--- src/rtl/nmos_clk_gen.sv ---
// nmos_clk_gen: two-phase non-overlapping clock enables (phi1/phi2) for NMOS DFF cells,
// with free-run, single-step and completed-cycle counting.
module nmos_clk_gen #(
    parameter int HI_CYC  = 4,
    parameter int GAP_CYC = 1,
    parameter int CNT_W   = 32
) (
    input  logic             main_clk,
    input  logic             rst,
    input  logic             run,
    input  logic             step,
    output logic             phi1,
    output logic             phi2,
    output logic             phi1_start,
    output logic             phi2_start,
    output logic             busy,
    output logic [CNT_W-1:0] cyc_cnt
);
    typedef enum logic [2:0] {IDLE, P1, G1, P2, G2} state_t;

    localparam logic [7:0] HI_LAST  = 8'(HI_CYC - 1);
    localparam logic [7:0] GAP_LAST = 8'(GAP_CYC - 1);

    state_t           state_q, state_d;
    logic [7:0]       dwell_q, dwell_d;
    logic [CNT_W-1:0] cyc_cnt_q, cyc_cnt_d;
    logic             phi1_q, phi1_d;
    logic             phi2_q, phi2_d;
    logic             phi1_start_q, phi1_start_d;
    logic             phi2_start_q, phi2_start_d;
    logic             busy_q, busy_d;
    logic             expired;

    always_comb begin
        expired   = (state_q == P1 || state_q == P2) ? (dwell_q == HI_LAST) : (dwell_q == GAP_LAST);
        state_d   = state_q;
        dwell_d   = dwell_q + 8'd1;
        cyc_cnt_d = cyc_cnt_q;
        case (state_q)
            IDLE: begin
                dwell_d = 8'd0;
                state_d = (run || step) ? P1 : IDLE;
            end
            P1: if (expired) begin
                state_d = G1;
                dwell_d = 8'd0;
            end
            G1: if (expired) begin
                state_d = P2;
                dwell_d = 8'd0;
            end
            P2: if (expired) begin
                state_d = G2;
                dwell_d = 8'd0;
            end
            G2: if (expired) begin
                // step is deliberately ignored here: only run keeps the clock going
                state_d   = run ? P1 : IDLE;
                dwell_d   = 8'd0;
                cyc_cnt_d = cyc_cnt_q + CNT_W'(1);
            end
            default: begin
                state_d = IDLE;
                dwell_d = 8'd0;
            end
        endcase
        phi1_d       = (state_d == P1);
        phi2_d       = (state_d == P2);
        phi1_start_d = (state_d == P1) && (state_q != P1);
        phi2_start_d = (state_d == P2) && (state_q != P2);
        busy_d       = (state_d != IDLE);
    end

    always_ff @(posedge main_clk or posedge rst) begin
        if (rst) begin
            state_q      <= IDLE;
            dwell_q      <= 8'd0;
            cyc_cnt_q    <= '0;
            phi1_q       <= 1'b0;
            phi2_q       <= 1'b0;
            phi1_start_q <= 1'b0;
            phi2_start_q <= 1'b0;
            busy_q       <= 1'b0;
        end else begin
            state_q      <= state_d;
            dwell_q      <= dwell_d;
            cyc_cnt_q    <= cyc_cnt_d;
            phi1_q       <= phi1_d;
            phi2_q       <= phi2_d;
            phi1_start_q <= phi1_start_d;
            phi2_start_q <= phi2_start_d;
            busy_q       <= busy_d;
        end
    end

    assign phi1       = phi1_q;
    assign phi2       = phi2_q;
    assign phi1_start = phi1_start_q;
    assign phi2_start = phi2_start_q;
    assign busy       = busy_q;
    assign cyc_cnt    = cyc_cnt_q;
endmodule
--- config.mk ---
export PLATFORM = asap7
export DESIGN_NAME = nmos_clk_gen
export DESIGN_NICKNAME = d
export VERILOG_FILES = /design/src/rtl/nmos_clk_gen.sv
export SDC_FILE = /design/constraint.sdc
export NUM_CORES = 1
export LEC_CHECK = 0
export BUFFER_PORTS_ARGS = -buffer_cell BUFx3_ASAP7_75t_R
export CAP_MARGIN = 20
export CELL_PAD_IN_SITES_DETAIL_PLACEMENT = 1
export CELL_PAD_IN_SITES_GLOBAL_PLACEMENT = 1
export CORE_ASPECT_RATIO = 0.6
export CORE_MARGIN = 1
export CORE_UTILIZATION = 45
export CORNER = BC
export DETAILED_ROUTE_END_ITERATION = 6
export GPL_ROUTABILITY_DRIVEN = 0
export PLACE_DENSITY_LB_ADDON = 0.1
export REMOVE_ABC_BUFFERS = 1
export SYNTH_ARGS = -nofsm -noshare
export SYNTH_HDL_FRONTEND = slang
export SYNTH_SLANG_ARGS = --single-unit
export TNS_END_PERCENT = 1
--- constraint.sdc ---
# times in ps, capacitances in fF
create_clock -name main_clk -period 680 [get_ports main_clk]
set_input_delay 102 -clock main_clk [delete_from_list [all_inputs] [get_ports main_clk]]
set_output_delay 102 -clock main_clk [all_outputs]
set_load 5 [all_outputs]
; Yosys cells after proc, flatten, opt, wreduce, memory -nomap -nowiden
; Index checks and enable logic that the tools add are counted.
[totals]
elab_cells = 38
reg_bits = 48
out_inout_bits = 37
[classes]
reduce_logical = 9
muxes = 10
eq_ne = 9
addsub = 2
[op_table]
columns = operator, count
row1 = $add A32 B1 Y32 const B, 1
row2 = $mux W8, 2
row3 = $pmux W3 S5, 1
row4 = $mux W3, 4
row5 = $eq A3 B2 Y1 const B, 3
row6 = $add A8 B1 Y8 const B, 1
row7 = $eq A8 B2 Y1 const B, 1
row8 = $logic_not A8 Y1, 1
row9 = $eq A3 B1 Y1 const B, 2
row10 = $reduce_or A4 Y1, 1
row11 = $eq A3 B3 Y1 const B, 1
row12 = $logic_not A3 Y1, 1
row13 = $mux W1, 3
row14 = $ne A3 B1 Y1 const B, 1
row15 = $ne A3 B2 Y1 const B, 1
row16 = $reduce_bool A3 Y1, 1
row17 = $logic_and A1 B1 Y1, 2
row18 = $logic_or A1 B1 Y1, 2
row19 = $reduce_and A2 Y1, 1

; Logic depth before layout (Yosys ltp)
[logic_depth]
word_depth = 7
depth_mapped = 8
mapped_depth_nobuf = 5

; Least setup slack after synthesis
; No wires, ideal clock.
[synth_path]
kind = register to register
startpoint = register cyc_cnt_q[0] (netlist: cyc_cnt[0])
endpoint = register cyc_cnt_q[27] (netlist: cyc_cnt[27])
required_time_ps = 664.6
path_slack_ps = 458.8
arrival_time_ps = 205.8
synth_period_minus_slack_ps = 221.2
stages_incl_launch_ff = 6
setup_time_ps = 15.4
cell_sequence = DFFASRHQNx1 -> OR4x1 -> OR5x1 -> AOI211x1 -> AND5x1 -> XNOR2x1
[synth_between]
elab_chain_cells = 1
[synth_rtl]
columns = element, line_no
row1 = start: declaration, 26  ; logic [CNT_W-1:0] cyc_cnt_q, cyc_cnt_d;
row2 = start signal: assignment, 87  ; cyc_cnt_q <= cyc_cnt_d;
row3 = $add A32 B1 Y32, 60  ; cyc_cnt_d = cyc_cnt_q + CNT_W'(1);
; No other way between the ends.
; A chain may end at the register's enable or synchronous reset.

; Worst setup path in the final report
[layout_path]
startpoint = register dwell_q[4]
endpoint = register cyc_cnt_q[27] (netlist: cyc_cnt[27])
[layout_between]
elab_chain_cells = 3
[layout_rtl]
columns = element, line_no
row1 = start: declaration, 25  ; logic [7:0] dwell_q, dwell_d;
row2 = start signal: assignment, 86  ; dwell_q <= dwell_d;
row3 = $eq A8 B2 Y1 or $logic_not A8 Y1 (tied branches), 35  ; expired = (state_q == P1 || state_q == P2) ? (dwell_q == HI_LAST) : (dwell_q == GAP_LAST);
row4 = $mux W1 (*), 35
row5 = $reduce_and A2 Y1 (no source line) (*), -
; Mark *: on every way between the ends. The rest lies on a longest branch, timed or not.

==> qor.yml <==
synth.avg_cell_area_sq_um: 0.154
cellLeakagePower_nw: 22.4
pre_cts_slack_ps: 441
critical-path-max-stage-delay_ps: 57
synth-xor-area-share_pct: 14.1
filler_cell_count: 565
cts_htree_levels: 2
reg2reg_setup_slack_ps: 436
count_of_unresolved_drc_violations_after_routing: 0
postCtsSetupRepairBufs: 0
n_antenna_cell: 0
synth_comb_area_leader: "simple AND/OR/NAND/NOR gates"
ys.flop_type: "DFFASRHQNx1_ASAP7_75t_R"
synthSimpleGateAreaFrac_pct: 22.8
worstSetupEndpoint: "cyc_cnt[27]"
post_synth_instance_area_sq_um: 36.8
cts_tree: "built"
worst_setup_path_start_kind: "flop"
ys_types: 33
synthesis.yosys.warnings: 1
drv_slew: 0
routed-via-count: 2449
design.die.area_sq_um: 123
dr_wl_m3_microns: 303
synth-seq-area-share_pct: 49.4
synth-compound-area-share_pct: 6.77
number_of_cells_on_the_critical_path: 5
synth_top_area_share_pct: 49.4
routed_length_per_placed_instance_microns: 1.86
m4_length_microns: 60
ctsLongestPathBuffers: 2
slew_headroom_pct: 61.8
worst_pin_slew_ps: 122
crit_chain: "AND4x1, NAND3x1, AOI211x1, AND5x1, XNOR2x1"
floorplan.die.width_microns: 13.7
report.final.hold_viol_count: 0
status: "finished, final reports clean"
clock.fmax_ghz: 4.10
postSynth.asyncResetShare_pct: 100
grt_first_pass_wirelength_mm: 1.15
worst_r2r_end: "cyc_cnt[27]"
power.density_nw_per_um2: 6790
cp_slowest_cell: "AOI211x1_ASAP7_75t_R"
cts.clk_slew.worst_paths_ps: 19
worstSkewPairLatency_ps: 43
report.final.setup_viol: 0
max-cap-violations: 0
reg2reg_from: "dwell_q[4]"
synthTopCellsByCount: "48 x DFFASRHQNx1_ASAP7_75t_R, 43 x INVx1_ASAP7_75t_R, 24 x XNOR2x2_ASAP7_75t_R"
hold_path.class: "flop to flop"
finalClockSkew_ps: 2.73
grt_setup_unrepaired: "false"
peakVddDrop_mv: 1.55
die_height_microns: 9.01
cp.required_ps: 710
postCtsResizedCells: 0
first_element_of_the_critical_path: "dwell_q[4]"
synthCells: 240
critPathCaptureType: "flop"
post_cts_hold_buffer_count: 0
route.final.wire_length_microns: 702
r2r_cells: 5
ys_top_cells_by_area: "DFFASRHQNx1_ASAP7_75t_R 49%, XNOR2x2_ASAP7_75t_R 10%, INVx1_ASAP7_75t_R 5.1%, OR3x1_ASAP7_75t_R 4.3%, NOR2x1_ASAP7_75t_R 2.8%"
cp_top_family: "simple AND/OR/NAND/NOR gates"
post_route_cells_drive_above_1_share_pct: 31.1
arrival_ps: 274
drt_first_iter_violations: 51
dp_hpwl_microns: 538
grt_max_degree: 49
detail-route-antenna-nets: 0
layout_setup_ws_ps: 436
first_pass_iteration_count_of_the_detailed_router: 2
synthAdderAreaFrac_pct: 0
avgViaCountPerCell: 6.48
core_sq_um: 78.4
numCtsBuffers: 5
cp_num_buf_inv: 0
groute.usage.overall_pct: 7.31
timing_worst_setup_path_type: "flop to flop"
start_util_pct: 47.0
place.port_buffers: 40
clk_root_buffer_cell: "BUFx4_ASAP7_75t_R"
gr-total-overflow: 0
fin_setup_tns_ps: 0
tritoncts_num_sinks: 48
finalCriticalPeriod_ps: 244
hold-worst-slack_ps: 44.8
area_delta_synth_final_pct: 20.7
crit_path_max_fanout: 12
synth_top_area_cell: "DFFASRHQNx1_ASAP7_75t_R"
pin_count: 41
m2Wirelength_microns: 321
ys_ff_latch: 48
period_share_pct: 35.9
layout.nets: 331
first_global_vias: 2313
std_cell_rows: 25
synthMostInstantiatedCell: "DFFASRHQNx1_ASAP7_75t_R"
[kinds of logic (layout without fill, tap and decap cells)]
| family | after synthesis | count (layout) |
|---|---|---|
| compound gates | 21 | 21 |
| xor+xnor | 32 | 32 |
| buf+inv | 51 | 92 |
| flops | 48 | 48 |
| other cells | 1 | 48 |
| simple gates | 87 | 87 |
[worst register-to-register path, stage delays in order (launching register included)]
cell,delay [ps]
DFFASRHQNx1_ASAP7_75t_R,53
AND4x1_ASAP7_75t_R,31
NAND3x1_ASAP7_75t_R,29
AOI211x1_ASAP7_75t_R,59
AND5x1_ASAP7_75t_R,42
XNOR2x1_ASAP7_75t_R,17
[report_power, final]
part	internal [W]	switching [W]
Sequential	0.0000870	0.0000231
Combinational	0.0000514	0.0000630
Clock	0.0000440	0.0000334
[how the worst min path moves through the flow]
stage,startpoint,endpoint,slack [ps],depth (start not counted)
6_report,cyc_cnt[15],cyc_cnt[15],45,1
5_1_grt,cyc_cnt[15],cyc_cnt[15],47,1
4_1_cts,cyc_cnt[15],cyc_cnt[15],45,1
3_5_place_dp,cyc_cnt[15],cyc_cnt[15],45,1
3_3_place_gp,cyc_cnt[15],cyc_cnt[15],45,1
2_1_floorplan,cyc_cnt[15],cyc_cnt[15],42,1
[cell type report]
type / count / area (sq um) / area share [%]
multi-input combinational: 140 / 16.1 / 36.2
clock buffer: 8 / 1.15 / 2.59
tie: 48 / 2.10 / 4.72
tap: 50 / 1.46 / 3.28
inverter: 43 / 1.88 / 4.23
timing repair buffer: 41 / 3.59 / 8.07
sequential: 48 / 18.2 / 40.9
[per-layer routing]
metal / global-route usage, % / share of wire (%) / vias to the layer above
M1: - / - / 906
M3: 12.8 / 43 / 132
M7: 0 / 0 / -
M2: 18.7 / 46 / 1388
M5: 1.60 / 2.3 / 0
M6: 0 / 0 / 0
M4: 2.69 / 8.5 / 23
[sequential cells by signal, indices dropped and copies added (netlist names)]
signal and flops:
phi2_start 1, phi1_start 1, cyc_cnt 32, busy 1, state_q 3, dwell_q 8
phi2 1, phi1 1
[cell usage in the layout (no fill, tap or decap), drive strengths merged]
master and count:
OAI21 7, OR5 7, AOI21 2, AOI22 2, TIEHI 48, AND5 2, NAND3 1, XNOR2 29
AO32 1, OA21 1, AOI211 1, DFFASRHQN 48, OR2 4, BUF 49, AO221 1, INV 43
XOR2 3, AND4 3, AND3 10, AND2 10, OR4 12, AO21 3, OR3 21, OA211 3
NOR2 12, NAND2 5
[metrics by stage]
stage                     cell area (sq um)  power (W)  util (%)  cells
final                                  44.5   0.000302      56.7    378
after global routing                   44.5   0.000313      56.7    378
after CTS                              44.5   0.000304      56.7    378
after detailed placement               43.3   0.000227      55.3    370
after global placement                 43.3   0.000226      55.3    370
after floorplan                        38.3   0.000205         -    279
Note: power is estimated with default switching activity, not from simulation.
